[src/rtl/banner_pkg.sv]
// Shared types and constants for the scrolling 7-segment banner controller.
package banner_pkg;

    localparam int POS_W  = 5;
    localparam int ADDR_W = 4;
    localparam int DATA_W = 5;

    localparam logic [DATA_W-1:0] BLANK = 5'h10;

    typedef enum logic [1:0] {
        IDLE,
        RUN,
        HOLD
    } state_t;

endpackage

[src/rtl/msg_buffer.sv]
// Message register file: one write port, combinational read port, entries reset to BLANK.
module msg_buffer
    import banner_pkg::*;
#(
    parameter int DEPTH = 16
) (
    input  logic              clk,
    input  logic              rst_n,
    input  logic              we_i,
    input  logic [ADDR_W-1:0] waddr_i,
    input  logic [DATA_W-1:0] wdata_i,
    input  logic [ADDR_W-1:0] raddr_i,
    output logic [DATA_W-1:0] rdata_o
);

    localparam int AW = $clog2(DEPTH);

    logic [DATA_W-1:0] mem_q [DEPTH];

    always_ff @(posedge clk or negedge rst_n) begin
        if (!rst_n) begin
            for (int i = 0; i < DEPTH; i++) begin
                mem_q[i] <= BLANK;
            end
        end else if (we_i) begin
            mem_q[waddr_i[AW-1:0]] <= wdata_i;
        end
    end

    assign rdata_o = mem_q[raddr_i[AW-1:0]];

endmodule

[src/rtl/banner_sequencer.sv]
// Scrolls a programmable message across the digit window and scans one digit per display tick.
module banner_sequencer
    import banner_pkg::*;
#(
    parameter int MSG_DEPTH = 16,
    parameter int DIGITS    = 4
) (
    input  logic                      clk,
    input  logic                      rst,
    input  logic                      tick_display,
    input  logic                      tick_banner,
    input  logic                      wr_valid,
    output logic                      wr_ready,
    input  logic [ADDR_W-1:0]         wr_addr,
    input  logic [DATA_W-1:0]         wr_data,
    input  logic [POS_W-1:0]          cfg_len,
    input  logic                      start,
    input  logic                      stop,
    input  logic                      hold,
    output logic                      busy,
    output logic                      wrap,
    output logic [$clog2(DIGITS)-1:0] digit_sel,
    output logic [3:0]                value,
    output logic                      off_display
);

    localparam int SEL_W = $clog2(DIGITS);

    state_t            state_q;
    logic [POS_W-1:0]  pos_q;
    logic [POS_W-1:0]  len_q;
    logic [SEL_W-1:0]  sel_q;
    logic [3:0]        value_q;
    logic              off_q;
    logic              wrap_q;

    logic              running;
    logic              start_ok;
    logic              advance;
    logic              last_pos;
    logic [POS_W-1:0]  n_pos;
    logic [SEL_W-1:0]  sel_d;
    logic [POS_W:0]    sum_v;
    logic [POS_W:0]    vidx;
    logic              leading_blank;
    logic [ADDR_W-1:0] rd_addr;
    logic [DATA_W-1:0] rd_data;

    assign running  = (state_q != IDLE);
    assign start_ok = start && !stop && (cfg_len != '0) && (cfg_len <= POS_W'(MSG_DEPTH));
    assign advance  = running && tick_banner && !hold && !stop;
    assign n_pos    = len_q + POS_W'(DIGITS);
    assign last_pos = (pos_q == n_pos - POS_W'(1));

    // The display register shows the digit it is about to select, so index with sel_d.
    assign sel_d         = sel_q + SEL_W'(1);
    assign sum_v         = {1'b0, pos_q} + {{(POS_W + 1 - SEL_W){1'b0}}, sel_d};
    assign vidx          = (sum_v >= {1'b0, n_pos}) ? sum_v - {1'b0, n_pos} : sum_v;
    assign leading_blank = (vidx < (POS_W + 1)'(DIGITS));
    assign rd_addr       = ADDR_W'(vidx - (POS_W + 1)'(DIGITS));

    msg_buffer #(
        .DEPTH (MSG_DEPTH)
    ) u_buf (
        .clk     (clk),
        .rst_n   (rst),
        .we_i    (wr_valid && !running),
        .waddr_i (wr_addr),
        .wdata_i (wr_data),
        .raddr_i (rd_addr),
        .rdata_o (rd_data)
    );

    always_ff @(posedge clk or negedge rst) begin
        if (!rst) begin
            state_q <= IDLE;
            pos_q   <= '0;
            len_q   <= '0;
            wrap_q  <= 1'b0;
        end else begin
            wrap_q <= advance && last_pos;
            if (advance) begin
                pos_q <= last_pos ? '0 : pos_q + POS_W'(1);
            end
            case (state_q)
                IDLE: begin
                    if (start_ok) begin
                        state_q <= RUN;
                        len_q   <= cfg_len;
                        pos_q   <= '0;
                    end
                end
                RUN: begin
                    if (stop) begin
                        state_q <= IDLE;
                        pos_q   <= '0;
                    end else if (hold) begin
                        state_q <= HOLD;
                    end
                end
                HOLD: begin
                    if (stop) begin
                        state_q <= IDLE;
                        pos_q   <= '0;
                    end else if (!hold) begin
                        state_q <= RUN;
                    end
                end
                default: state_q <= IDLE;
            endcase
        end
    end

    always_ff @(posedge clk or negedge rst) begin
        if (!rst) begin
            sel_q   <= '0;
            value_q <= '0;
            off_q   <= 1'b1;
        end else if (tick_display) begin
            sel_q <= sel_d;
            if (!running || leading_blank) begin
                value_q <= '0;
                off_q   <= 1'b1;
            end else begin
                value_q <= rd_data[3:0];
                off_q   <= rd_data[4];
            end
        end
    end

    assign wr_ready    = !running;
    assign busy        = running;
    assign wrap        = wrap_q;
    assign digit_sel   = sel_q;
    assign value       = value_q;
    assign off_display = off_q;

endmodule

[config.mk]
export PLATFORM = ihp-sg13g2
export DESIGN_NAME = banner_sequencer
export DESIGN_NICKNAME = d
export VERILOG_FILES = /design/src/rtl/banner_pkg.sv /design/src/rtl/msg_buffer.sv /design/src/rtl/banner_sequencer.sv
export SDC_FILE = /design/constraint.sdc
export NUM_CORES = 1
export LEC_CHECK = 0
export BUFFER_PORTS_ARGS = -buffer_cell sg13g2_buf_2
export CORE_UTILIZATION = 45
export CTS_CLUSTER_SIZE = 6
export DETAILED_ROUTE_END_ITERATION = 10
export GPL_TIMING_DRIVEN = 0
export PLACE_DENSITY = 0.66
export SYNTH_ARGS = -nofsm -noshare
export SYNTH_HDL_FRONTEND = slang
export SYNTH_SLANG_ARGS = --single-unit
[constraint.sdc]
create_clock -name clk -period 2.5 [get_ports clk]
set_input_delay 0.25 -clock clk [delete_from_list [all_inputs] [get_ports clk]]
set_output_delay 0.25 -clock clk [all_outputs]
set_load 0.05 [all_outputs]
# ---- Yosys cells after proc, flatten, opt, wreduce, memory -nomap -nowiden
# Cells that the tools add are included.
dict set report totals {
  regBits 100
  in_bits 22
  word_cells 83
}
dict set report op_classes {
  addsub 7
  n_lt_le_gt_ge 6
  eq_ne 6
  muxes 20
  n_bitwise 2
  n_reduce_logical 19
}
# cell count
set op_table {}
lappend op_table {{$bwmux 80} 1}
lappend op_table {{$mux 5} 7}
lappend op_table {{$bmux 5 s4} 1}
lappend op_table {{$demux 5 s4} 1}
lappend op_table {{$ge 5x5->1 const B} 2}
lappend op_table {{$mux 2} 5}
lappend op_table {{$not 4->5} 2}
lappend op_table {{$pmux 5 s2} 1}
lappend op_table {{$logic_and 1x1->1} 9}
lappend op_table {{$add 5x2->6} 1}
lappend op_table {{$ge 6x5->1} 1}
lappend op_table {{$lt 6x3->1 const B} 1}
lappend op_table {{$mux 6} 1}
lappend op_table {{$ne 3x3->1 const B} 2}
lappend op_table {{$pmux 2 s3} 1}
lappend op_table {{$sub 6x5->6} 1}
lappend op_table {{$add 5x1->5 const B} 1}
lappend op_table {{$add 5x3->5 const B} 1}
lappend op_table {{$eq 5x5->1} 1}
lappend op_table {{$le 5x5->1 const B} 1}
lappend op_table {{$lt 5x1->1 const B} 1}
lappend op_table {{$reduce_bool 5->1} 1}
lappend op_table {{$sub 5x1->5 const B} 1}
lappend op_table {{$mux 4} 1}
lappend op_table {{other kinds (13)} 15}

# ---- Depth between registers and ports, before layout
# Gate-level depths: netlist (run 1).
dict set report depth {
  depth_word 10
  ltp_mapped 19
  depth_no_buf 14
}

# ---- Cells and area by module
# A second synthesis (run 1) with hierarchy kept.
dict set report hier_totals {
  cells_unflattened 445
  hier_area_um2 9742.9
}
# module n_inst cells_each area_each_um2
set modules_own_cells {}
lappend modules_own_cells {msg_buffer 1 238 6816.3}
lappend modules_own_cells {banner_sequencer 1 207 2926.6}

# ---- Worst setup path after synthesis (run 1)
# OpenSTA, ideal clock, no wires.
dict set report synth_timing {
  path_type {reg-to-reg}
  start {register sel_q[0] (netlist: digit_sel[0])}
  end {register value_q[1] (netlist: value[1])}
  setup_ns 0.122
  arrival_time_ns 2.525
  required_ns 2.378
  path_slack_ns -0.148
  stages_incl_launch_ff 19
  n_path_buf 4
  path_cell_list {dfrbpq_1 buf_16 o21ai_1 a221oi_1 xnor2_1 nand3_1 buf_4 nor4_2 a221oi_1 buf_4 a21o_2 nand3_1 xnor2_1 buf_8 mux2_1 a221oi_1 a21oi_1 a221oi_1 o21ai_1}
}
dict set report synth_between {
  elab_chain_cells 10
  elab_cells_between_ends 13
  classes_between {4 x add/sub; 2 x order compare; 5 x mux; 1 x bitwise; 1 x reduce/logical}
}
# item line
set synth_lines {}
lappend synth_lines {{from (decl)} banner_sequencer.sv:32} ;# logic [SEL_W-1:0] sel_q;
lappend synth_lines {{from (signal assigned)} banner_sequencer.sv:120} ;# sel_q <= sel_d;
lappend synth_lines {{$add 2x1->2 (*)} banner_sequencer.sv:56} ;# assign sel_d = sel_q + SEL_W'(1);
lappend synth_lines {{$add 5x2->6 (*)} banner_sequencer.sv:57} ;# assign sum_v = {1'b0, pos_q} + {{(POS_W + 1 - SEL_W){1'b0}}, sel_d};
lappend synth_lines {{$sub 6x5->6 or $ge 6x5->1 (tied branches)} banner_sequencer.sv:58} ;# assign vidx = (sum_v >= {1'b0, n_pos}) ? sum_v - {1'b0, n_pos} : sum_v;
lappend synth_lines {{$mux 6 (*)} banner_sequencer.sv:58}
lappend synth_lines {{$sub 4x3->4} banner_sequencer.sv:60} ;# assign rd_addr = ADDR_W'(vidx - (POS_W + 1)'(DIGITS));
lappend synth_lines {{$not 4->5 (implied by the code)} msg_buffer.sv:30} ;# assign rdata_o = mem_q[raddr_i[AW-1:0]];
lappend synth_lines {{$bmux 5 s4} msg_buffer.sv:30}
lappend synth_lines {{$mux 5 (implied by the code) (2 in series)} msg_buffer.sv:30}
lappend synth_lines {{$mux 4 (*)} banner_sequencer.sv:121} ;# if (!running || leading_blank) begin
lappend synth_lines {{to (signal assigned)} banner_sequencer.sv:125} ;# value_q <= rd_data[3:0];
lappend synth_lines {{to (decl)} banner_sequencer.sv:33} ;# logic [3:0] value_q;
# Mark *: on every way between the ends. The rest lies on a longest branch, timed or not. The select of a mux whose other input is x is not followed.
# A chain may end at the register's enable or synchronous reset.

# ---- Final worst setup path (run 1)
dict set report layout_timing {
  start {register pos_q[0]}
  end {register value_q[2] (netlist: value[2])}
}
dict set report layout_between {
  elab_chain_cells 9
  elab_cells_between_ends 12
  classes_between {3 x add/sub; 2 x order compare; 5 x mux; 1 x bitwise; 1 x reduce/logical}
}
# item line
set layout_lines {}
lappend layout_lines {{from (decl)} banner_sequencer.sv:30} ;# logic [POS_W-1:0] pos_q;
lappend layout_lines {{from (signal assigned)} banner_sequencer.sv:83} ;# pos_q <= last_pos ? '0 : pos_q + POS_W'(1);
lappend layout_lines {{$add 5x2->6 (*)} banner_sequencer.sv:57}
lappend layout_lines {{$sub 6x5->6 or $ge 6x5->1 (tied branches)} banner_sequencer.sv:58}
lappend layout_lines {{$mux 6 (*)} banner_sequencer.sv:58}
lappend layout_lines {{$sub 4x3->4} banner_sequencer.sv:60}
lappend layout_lines {{$not 4->5 (implied by the code)} msg_buffer.sv:30}
lappend layout_lines {{$bmux 5 s4} msg_buffer.sv:30}
lappend layout_lines {{$mux 5 (implied by the code) (2 in series)} msg_buffer.sv:30}
lappend layout_lines {{$mux 4 (*)} banner_sequencer.sv:121}
# Marked as above.

==> summary.md, run 1 <==
| Metric | Value |
|---|---|
| Worst skew pair latency | 0.29 ns |
| Reg2reg path depth | 20 |
| CP peak stage delay | 0.26 ns |
| Max-cap violations | 0 |
| Hold Violations, Final | 0 |
| Metal2 wire length | 10000 µm |
| Critical path buffers and inverters | 7 |
| Failing checks | fanout limit, setup timing |
| Largest net degree at the start of global routing | 17 |
| Slowest stage cell, crit path | mux4_1 |
| Setup TNS | -0.906 ns |
| Clock Root Buffer | buf_8 |
| Max Fclk | roughly 0.37 GHz |
| CTS tree | built |
| Metal3 wire length | 7770 µm |
| DR WL/cell | between 30 and 40 µm |
| Num CTS Buffers | 17 |
| R2R Path Start | pos_q[0]$_DFF_PN0_ |
| RSZ-0062 raised after global routing | true |
| Post-route cell area | 0.0115 mm² |
| Sw power | about 1.6 mW |
| Pre-CTS setup slack | -0.986 ns |
| Die area | 0.0334 mm² |
| Vias | 3973 |
| Share of cells above drive strength 1 | 14.9% |
| Core area | 0.0212 mm² |
| CP startpoint kind | flop |
| Setup CP Type | reg -> reg |
| Critical Path End Type | flop |
| Iter 0 DRT Violations | 203 |
| Die height | 183 µm |
| Final Worst Setup Slack | -0.211 ns |
| GRT Util Overall | 7.59% |
| Arrival time at the worst endpoint | just under 3 ns |
| Req. time, crit path | 2.68 ns |
| Std-Cell Rows | 38 |
| Status | finished with violations |
| Hold Buf Count CTS | 0 |
| Final ANT Viol Nets | 0 |
| Vias in the first global route | 4103 |
| Multi-input gate area | ~0.0043 mm² |
| H-tree Lvls | 4 |
| Cell count of the worst hold path | 2 |
| CP Cell Sequence | buf_1 > inv_1 > a221oi_1 > buf_2 > xnor2_1 > nand3_1 > buf_4 > nor4_2 > a221oi_1 > buf_4 > a21o_2 > and2_1 > a22oi_1 > xnor2_1 > buf_8 > buf_16 > mux4_1 > a22oi_1 > o21ai_1 > or2_1 |
| Final period util | 108% |
| Top delay family on crit path | buffers and inverters |
| Initial antenna violation count | 0 |
| Hold crit path type | in -> reg |
| Synthesized area per cell | 20.6 µm² |
| Syn nets | 499 |
| Yosys reg bits | 100 |
| Wire length on Metal4 | roughly 660 µm |
| Critical Path Stages | 20 |
| Clk pin slew, worst setup/hold paths | 0.03 ns |
| R2R Setup Slk | -0.21 ns |
| Final Util | 54.3% |
| Via/cell ratio | 6.83 |
| Switching Share | 23.8% |
| DR pass1 iterations | 4 |
| Cell variety after synth | 36 |
| Residual DRC | 0 |
| Routed WL | 18500 µm |
| IO buf count | 24 |
| Reg-to-reg endpoint | value[2]$_DFFE_PN0P_ |
| Final Critical Period | 2.71 ns |
| Cell count after synthesis | ~480 |
| CP Max Fanout | 5 |
| CTS sink cnt | 100 |
| Layout area overhead | 16.7% |
| Combinational share of power | 37.3% |
| Slew margin rel. | 78.1% |
| Internal | 5.19 mW |
| Max rail drop VDD | 26900 µV |
| Hold endpoint | state_q[1]$_DFFE_PN0P_ |
| PwrDens | 593 mW/mm² |
| Tot Pwr | 6.81 mW |
| Sequential Power Share | 41.2% |
| # setup viols final | 5 |
| Initial Util | ~46% |
| Placed inst area | 0.0103 mm² |
| Post-layout nets | 594 |
| FF/Latch Area | between 0.004 and 0.005 mm² |
| Hold Crit Start | stop |
| Leakage | 692 nW |
| Seq/Total Area, Yosys | 49.8% |
| Final GP Congestion | 0.478 |
| Mapped cell area | 0.00984 mm² |
| Fillers | 1112 |
| Final Max Slew Viols | 0 |
| IO Pins | 32 |
| Tap Cells | 0 |
| Ant. Diodes | 0 |
| Worst-margin pin slew | 0.548 ns |
| Post-DP HPWL | approximately 14000 µm |
| Max-fanout violation count | 1 |
| Synth Warn # | 1 |
| Grt total ovfl | 0 |
| Largest buffer count on any clock path | 2 |
| Clock power frac | 21.5% |
| Clock Skews | 0.00588 ns |
| First-pass GRT wire length | 28700 µm |
| Die width | 183 µm |
| Main synth FF type | dfrbpq_1 |
[synthesized netlist by cell type, drive strengths merged, types with 10 or more instances]
cell / instances / share of area, %
nand2b: 10 / 0.98
nand2: 25 / 1.9
o21ai: 23 / 2.1
dfrbpq: 100 / 50
nor2: 38 / 2.8
mux4: 16 / 6.2
nand3: 10 / 0.92
a22oi: 11 / 1.2
a21oi: 16 / 1.5
inv: 17 / 0.94
xnor2: 14 / 2.1
mux2: 87 / 16
buf: 45 / 5.9
[power by group through the flow]
stage | clock network (mW) | logic (mW) | registers, mW
2_1_floorplan | 0 | 1.63 | 2.81
3_3_place_gp | 0 | 2.02 | 2.82
3_5_place_dp | 0 | 2.10 | 2.82
4_1_cts | 1.48 | 2.44 | 2.81
5_1_grt | 1.54 | 2.69 | 2.83
6_report | 1.46 | 2.54 | 2.80
[repair_timing]
item,in CTS,in global routing
setup buffers,16,6
gates resized for setup,25,8
pin swaps,20,19
endpoints found under the setup margin,5,5
[kinds of logic after synthesis]
| kind of cell | count (synthesis) | share of synthesized area (%) |
|---|---|---|
| mux | 103 | 22.2 |
| simple gates | 132 | 11.9 |
| compound gates | 60 | 6.28 |
| flops | 100 | 49.8 |
| buf+inv | 62 | 6.86 |
| xor+xnor | 20 | 2.95 |
[registers in the layout, indices dropped and copies added (netlist names)]
| signal | flops |
|---|---|
| digit_sel | 2 |
| len_q | 5 |
| off_display | 1 |
| pos_q | 5 |
| state_q | 2 |
| u_buf.mem_q | 80 |
| value | 4 |
| wrap | 1 |
[through the flow]
| stage | hold WS, ns | std cells |
|---|---|---|
| after floorplan | 0.263 | 477 |
| after global placement | 0.272 | 501 |
| after detailed placement | 0.278 | 534 |
| after CTS | 0.0982 | 577 |
| after global routing | 0.105 | 582 |
| final | 0.117 | 582 |
[cells in the final DEF, fill, tap and decap left out]
cell,n
o21ai_1,23
and4_1,2
nor4_2,1
nor2b_2,1
nand3b_1,3
a21oi_1,15
and3_1,2
nand2_2,3
mux2_1,87
a21o_1,3
dfrbpq_2,2
inv_1,29
nor2_1,37
nor3_1,7
nor2b_1,8
a21oi_2,1
buf_8,8
buf_16,23
a22oi_1,11
a221oi_1,6
xor2_1,6
nor2_2,1
nand2b_2,1
or3_2,2
and4_2,1
buf_2,29
a21o_2,1
xnor2_1,14
mux4_1,16
and2_2,2
nor4_1,2
and2_1,5
nand2_1,22
buf_4,11
nand4_1,7
nand2b_1,9
buf_1,67
dfrbpq_1,98
or2_1,6
nand3_1,10
[cell type report]
cell class / count / share of cell area, %
Buffer: 45 / 5.07
Timing Repair Buffer: 76 / 7.05
Sequential cell: 100 / 42.7
Clock inverter: 12 / 0.569
Clock buffer: 17 / 6.52
Inverter: 17 / 0.806
Multi-Input combinational cell: 315 / 37.3
[metal layers]
metal	global-route usage (%)	vias up	part of all wire, %
Metal4	0	4	3.6
Metal5	0	-	0.12
Metal2	20.1	1891	54
Metal3	11.3	98	42
Metal1	-	1980	-
[worst max path at each step]
| stage | startpoint | end | slack, ns |
|---|---|---|---|
| after floorplan | digit_sel[0]$_DFFE_PN0P_ | value[1]$_DFFE_PN0P_ | -0.04 |
| after global placement | pos_q[0]$_DFF_PN0_ | value[1]$_DFFE_PN0P_ | -0.31 |
| after detailed placement | pos_q[0]$_DFF_PN0_ | value[0]$_DFFE_PN0P_ | -0.99 |
| after CTS | pos_q[0]$_DFF_PN0_ | value[2]$_DFFE_PN0P_ | -0.17 |
| after global routing | pos_q[0]$_DFF_PN0_ | value[2]$_DFFE_PN0P_ | -0.32 |
| final | pos_q[0]$_DFF_PN0_ | value[2]$_DFFE_PN0P_ | -0.21 |
No activity file was read; power rests on OpenSTA's default activity.
==> run 2: changes to the inputs <==
MAX_ROUTING_LAYER = Metal4   (was unset)
==> summary.md, run 2 (synthesized netlist as in run 1, its figures left out) <==
| Metric | Value |
|---|---|
| Status | finished with violations |
| Failing checks | fanout limit, setup timing |
| Die height | 183 µm |
| Tot Pwr | 6.80 mW |
| Vias | 3967 |
| Residual DRC | 0 |
| Ant. Diodes | 0 |
| Pre-CTS setup slack | -0.986 ns |
| Clock Skews | 0.00510 ns |
| Most common cell after layout, fill and taps aside | dfrbpq_1 |
| Final Critical Period | 2.71 ns |
| Hold Slack | ~0.12 ns |
| Hold Buf Count CTS | 0 |
| Largest regs | u_buf.mem_q x80, len_q x5, pos_q x5 |
| Clk pin slew, worst setup/hold paths | 0.03 ns |
| Max-fanout violation count | 1 |
| Final Max Slew Viols | 0 |
| Initial antenna violation count | 0 |
| Critical path buffers and inverters | 7 |
| Tap Cells | 0 |
| DR pass1 iterations | 4 |
| R2R Setup Slk | -0.21 ns |
| Final Util | 54.3% |
| Num CTS Buffers | 17 |
| Final Worst Setup Slack | -0.206 ns |
| Post-DP HPWL | 13700 µm |
| Req. time, crit path | roughly 2.7 ns |
| Routed WL | 18400 µm |
| Final GP Congestion | 0.588 |
| Max-cap violations | 0 |
| Vias in the first global route | 4134 |
| CP peak stage delay | ~0.27 ns |
| Hold Violations, Final | 0 |
| Hold Crit Start | stop |
| Via/cell ratio | around 7 |
| Max rail drop VDD | about 27000 µV |
| Largest net degree at the start of global routing | 17 |
| Slew margin rel. | roughly four fifths |
| IO buf count | 24 |
| Setup TNS | -0.815 ns |
| Cell count of the worst hold path | 2 |
| Final period util | 108% |
| Most frequent cells in the layout | 98 x dfrbpq_1, 87 x mux2_1, 67 x buf_1 |
| Layout area overhead | 16.7% |
| Top delay family on crit path | buffers and inverters |
| Final ANT Viol Nets | 0 |
| Max Fclk | 0.370 GHz |
| Slowest stage cell, crit path | mux4_1 |
| CP Cell Sequence | buf_1 > inv_1 > a221oi_1 > buf_2 > xnor2_1 > nand3_1 > buf_4 > nor4_2 > a221oi_1 > buf_4 > a21o_2 > and2_1 > a22oi_1 > xnor2_1 > buf_8 > buf_16 > mux4_1 > a22oi_1 > o21ai_1 > or2_1 |
| Setup CP Type | reg -> reg |
| Largest buffer count on any clock path | 2 |
| First-pass GRT wire length | around 29000 µm |
| GRT Util Overall | 10.5% |
| CTS sink cnt | 100 |
| Grt total ovfl | 0 |
| Die area | 0.0334 mm² |
| Initial Util | a little under half |
| Max reg flops | 80 |
| Hold crit path type | in -> reg |
| Worst-margin pin slew | 0.538 ns |
| Core area | 0.0212 mm² |
| CP startpoint kind | flop |
| DR WL/cell | between 30 and 40 µm |
| CTS tree | built |
| Die width | 183 µm |
| Reg2reg path depth | 20 |
| IO Pins | 32 |
| Post-layout nets | 594 |
| Iter 0 DRT Violations | 157 |
| PwrDens | 592 mW/mm² |
| Clock Root Buffer | buf_8 |
| Largest Register | u_buf.mem_q |
| Std-Cell Rows | 38 |
| Arrival time at the worst endpoint | 2.88 ns |
| Reg-to-reg endpoint | value[2]$_DFFE_PN0P_ |
| Worst skew pair latency | between 0.2 and 0.3 ns |
| Share of cells above drive strength 1 | ~15% |
| Critical Path End Type | flop |
| Leakage | 692 nW |
| # setup viols final | 5 |
| Hold endpoint | state_q[1]$_DFFE_PN0P_ |
| R2R Path Start | pos_q[0]$_DFF_PN0_ |
| CP Max Fanout | 5 |
| H-tree Lvls | 4 |
| RSZ-0062 raised after global routing | true |
run 2: cell counts in the layout (fill, tap and decap cells not counted):
No cell type changed its count.
run 2: layout make-up:
cell class	count	area (µm²)
Fill cell	1112	9680
Sequential cell	100	4900
Multi-Input combinational cell	315	4280
Timing Repair Buffer	76	809
Clock buffer	17	749
Buffer	45	582
Inverter	17	92.5
Clock inverter	12	65.3
run 2: report_power, final:
group          internal (mW)  switching, mW
registers               2.67          0.133
logic                   1.54          0.991
clock network          0.971          0.487
total                   5.19           1.61
run 2: per-stage QoR:
| step | cells | area (µm²) |
|---|---|---|
| 3_3_place_gp | 501 | 10100 |
| 2_1_floorplan | 477 | 9840 |
| 6_report | 582 | 11500 |
| 5_1_grt | 582 | 11500 |
| 4_1_cts | 577 | 11400 |
| 3_5_place_dp | 534 | 10300 |
run 2: metal layers:
metal | global-route usage, % | vias up | wire length, µm
Metal1 | - | 1980 | -
Metal2 | 20.1 | 1888 | 10100
Metal3 | 11.3 | 99 | 7800
Metal4 | 0 | 0 | 559
Metal5 | - | - | 0
run 2: worst max path at each step:
stage | startpoint | endpoint | slack [ns] | cells past startpoint
3_5_place_dp | pos_q[0]$_DFF_PN0_ | value[0]$_DFFE_PN0P_ | -0.99 | 18
4_1_cts | pos_q[0]$_DFF_PN0_ | value[2]$_DFFE_PN0P_ | -0.17 | 21
6_report | pos_q[0]$_DFF_PN0_ | value[2]$_DFFE_PN0P_ | -0.21 | 20
2_1_floorplan | digit_sel[0]$_DFFE_PN0P_ | value[1]$_DFFE_PN0P_ | -0.04 | 18
3_3_place_gp | pos_q[0]$_DFF_PN0_ | value[1]$_DFFE_PN0P_ | -0.31 | 15
5_1_grt | pos_q[0]$_DFF_PN0_ | value[2]$_DFFE_PN0P_ | -0.32 | 20
run 2: worst reg2reg max path: stages (launching register included):
cell and delay, ns:
dfrbpq_2 0.20, buf_1 0.07, inv_1 0.05, a221oi_1 0.16, buf_2 0.13, xnor2_1 0.14
nand3_1 0.10, buf_4 0.11, nor4_2 0.15, a221oi_1 0.09, buf_4 0.12, a21o_2 0.15
and2_1 0.08, a22oi_1 0.10, xnor2_1 0.14, buf_8 0.13, buf_16 0.08, mux4_1 0.27
a22oi_1 0.11, o21ai_1 0.09, or2_1 0.12
run 2: repair_timing:
item,CTS,global route
setup buffers,16,6
gates cloned,0,0
pin swaps,20,19
gates resized for setup,25,8
setup endpoints to repair,5,5
==> run 3: changes to the inputs <==
SYNTH_HIERARCHICAL = 1   (was unset)
==> summary.md, run 3 <==
| Metric | Value |
|---|---|
| H-tree Lvls | 4 |
| Hold Violations, Final | 0 |
| Cell count after synthesis | 445 |
| PwrDens | 542 mW/mm² |
| Synth Warn # | 4 |
| Largest Register | u_buf/mem_q |
| Vias in the first global route | 4148 |
| R2R Path Start | pos_q[0]$_DFF_PN0_ |
| Req. time, crit path | 2.67 ns |
| Mapped cell area | 0.00974 mm² |
| Non-filler instance count after layout | 584 |
| # setup viols final | 5 |
| Failing checks | fanout limit, setup timing |
| Reg-to-reg endpoint | off_display$_DFFE_PN1P_ |
| Post-route cell area | about 0.012 mm² |
| Worst-margin pin slew | 0.434 ns |
| Metal3 wire length | roughly 8000 µm |
| Hold Crit Start | stop |
| Mux contribution to synthesized area | 23.8% |
| Clock Skews | approximately 0.011 ns |
| Residual DRC | 0 |
| Num CTS Buffers | 17 |
| Yosys reg bits | 100 |
| Reg2reg path depth | 27 |
| Most common cell in the netlist | dfrbpq_1 |
| Tap Cells | 0 |
| Post-synthesis compound-gate area fraction | roughly 5.7% |
| GRT Util Overall | 10.7% |
| Post-layout nets | 596 |
| Share of cells above drive strength 1 | 20.9% |
| XOR/XNOR Fraction of Synth Area | 3.43% |
| RSZ-0062 raised after global routing | true |
| Initial Util | 46.2% |
| Synth top area cells | dfrbpq_1 50%, mux2_1 16%, mux4_1 7.8%, xnor2_1 2.7%, o21ai_1 1.6% |
| CP startpoint kind | flop |
| CTS sink cnt | 100 |
| Vias | 3852 |
| Final Max Slew Viols | 0 |
| Via/cell ratio | 6.60 |
| Max reg flops | 80 |
| Final Critical Period | 2.91 ns |
| Hold endpoint | state_q[1]$_DFFE_PN0P_ |
| Metal2 wire length | roughly 9800 µm |
| CP Max Fanout | 7 |
| Die width | around 180 µm |
| Max-cap violations | 0 |
| Initial antenna violation count | 0 |
| Largest buffer count on any clock path | 2 |
| Clk pin slew, worst setup/hold paths | 0.03 ns |
| Most common cell after layout, fill and taps aside | dfrbpq_1 |
| Core area | 0.0211 mm² |
| Iter 0 DRT Violations | between 200 and 250 |
| Post-DP HPWL | 13200 µm |
| First-pass GRT wire length | 28800 µm |
| Synth top area share | 50.3% |
| Cell count of the worst hold path | 2 |
| Die height | 182 µm |
| Setup CP Type | reg -> reg |
| Placed cells | 511 |
| Std-Cell Rows | 38 |
| Max Fclk | 0.344 GHz |
| Worst skew pair latency | 0.30 ns |
| Cell variety after synth | 37 |
| Post-synthesis simple-gate area fraction | between 10% and 20% |
| Largest regs | u_buf/mem_q x80, len_q x5, pos_q x5 |
| Critical Path End Type | flop |
| Most frequent cells in the layout | 95 x dfrbpq_1, 86 x mux2_1, 75 x buf_1 |
| Final ANT Viol Nets | 0 |
| Syn nets | roughly 470 |
| DR pass1 iterations | 4 |
| Seq/Total Area, Yosys | 50.3% |
| Die area | 0.0332 mm² |
| Final GP Congestion | 0.569 |
| Arrival time at the worst endpoint | 3.07 ns |
| Max rail drop VDD | 5150 µV |
| Layout area overhead | 20.4% |
| Wire length on Metal4 | approximately 850 µm |
| Synthesized area per cell | 21.9 µm² |
| Leakage | 680 nW |
| Final Worst Setup Slack | -0.406 ns |
| Grt total ovfl | 0 |
| Status | finished with violations |
| Clock Root Buffer | buf_8 |
| R2R Setup Slk | -0.41 ns |
| Ant. Diodes | 0 |
| Hold crit path type | in -> reg |
| Top cells by count, synth | 100 x dfrbpq_1, 86 x mux2_1, 20 x mux4_1 |
| CTS tree | built |
| IO Pins | 32 |
| Final period util | 116% |
| Main synth FF type | dfrbpq_1 |
| Placed inst area | 0.0103 mm² |
| Slew margin rel. | roughly 83% |
| Routed WL | 18400 µm |
| Cell accounting for the most synthesized area | dfrbpq_1 |
| DR WL/cell | 31.5 µm |
| Max-fanout violation count | 1 |
| Largest family of logic cells by synthesized area | multiplexers |
| IO buf count | 28 |
| Largest net degree at the start of global routing | 17 |
[run 3: changes by cell type in the layout (fill, tap and decap cells not counted), sizes merged, moves of 4 or more]
| cell | before | now |
|---|---|---|
| nand4 | 7 | 1 |
| nor2 | 38 | 27 |
| o21ai | 23 | 17 |
| nand3 | 10 | 16 |
| nor2b | 9 | 5 |
| a21oi | 16 | 11 |
| buf | 138 | 155 |
| xnor2 | 14 | 18 |
| mux4 | 16 | 20 |
| nand2 | 25 | 17 |
| inv | 29 | 25 |
[run 3: how the worst max path moves through the flow]
stage,startpoint,to,slack (ns),depth (start not counted)
detailed placement,digit_sel[0]$_DFFE_PN0P_,off_display$_DFFE_PN1P_,-1.22,23
CTS,pos_q[0]$_DFF_PN0_,off_display$_DFFE_PN1P_,-0.36,23
global placement,digit_sel[1]$_DFFE_PN0P_,off_display$_DFFE_PN1P_,-0.50,17
floorplan,digit_sel[1]$_DFFE_PN0P_,off_display$_DFFE_PN1P_,-0.12,18
finish,pos_q[0]$_DFF_PN0_,off_display$_DFFE_PN1P_,-0.41,27
global route,digit_sel[1]$_DFFE_PN0P_,off_display$_DFFE_PN1P_,-0.59,22
[run 3: logic make-up (layout without fill, tap and decap cells)]
family | count (synthesis) | count (layout)
buffers and inverters | 41 | 180
multiplexers | 106 | 106
flip-flops | 100 | 100
AO/OA/AOI/OAI | 52 | 52
XOR/XNOR | 23 | 23
AND/OR/NAND/NOR | 123 | 123
[run 3: layout make-up]
type | count | area [µm²]
Multi-Input combinational cell | 304 | 4500
Clock inverter | 12 | 65.3
Clock buffer | 17 | 749
Sequential cell | 100 | 4910
Buffer | 26 | 327
Fill cell | 1072 | 9360
Inverter | 13 | 72.6
Timing Repair Buffer | 112 | 1120
[run 3: routing by layer]
| layer | part of all wire, % | vias to the layer above | GRT usage, % |
|---|---|---|---|
| Metal5 | 0 | - | - |
| Metal1 | - | 1979 | - |
| Metal4 | 4.6 | 0 | 0.432 |
| Metal2 | 53 | 1777 | 19.6 |
| Metal3 | 42 | 96 | 11.7 |
[run 3: report_power, final]
| part | internal [mW] | switching, mW | total (mW) |
|---|---|---|---|
| sequential | 2.68 | 0.150 | 2.83 |
| clock | 0.972 | 0.479 | 1.45 |
| combinational | 1.20 | 0.881 | 2.09 |
[run 3: worst max-delay path: stages (launching register included)]
cell and delay [ns]:
dfrbpq_2 0.19, buf_8 0.08, buf_16 0.07, nor2_2 0.07
buf_1 0.09, buf_1 0.06, buf_1 0.06, buf_1 0.06
buf_1 0.06, buf_1 0.09, nor2b_2 0.13, o21ai_1 0.08
nand3_1 0.08, nand2_1 0.06, a221oi_1 0.14, buf_4 0.16
buf_8 0.07, a21o_1 0.11, and2_1 0.11, nand2_2 0.05
xnor2_1 0.13, buf_8 0.12, buf_16 0.08, mux4_1 0.21
a22oi_1 0.14, and2_1 0.14, nand3b_1 0.08, o21ai_1 0.05
[run 3: through the flow]
step / setup TNS (ns) / power (mW) / util [%] / setup slack [ns] / hold slack (ns)
floorplan: -0.365 / 4.08 / - / -0.122 / 0.267
global placement: -2.18 / 4.41 / 47.5 / -0.503 / 0.281
detailed placement: -5.64 / 4.48 / 48.8 / -1.22 / 0.283
CTS: -1.61 / 6.33 / 55.5 / -0.362 / 0.103
global route: -2.87 / 6.65 / 55.6 / -0.586 / 0.103
finish: -1.85 / 6.37 / 55.6 / -0.406 / 0.113
[run 3: repair_timing]
item,4_1_cts,5_1_grt
setup endpoints to repair,5,5
resized for setup,48,7
pin swaps,15,14
setup buffers,45,5
hold buffers,0,0
endpoints found under the hold margin,0,0
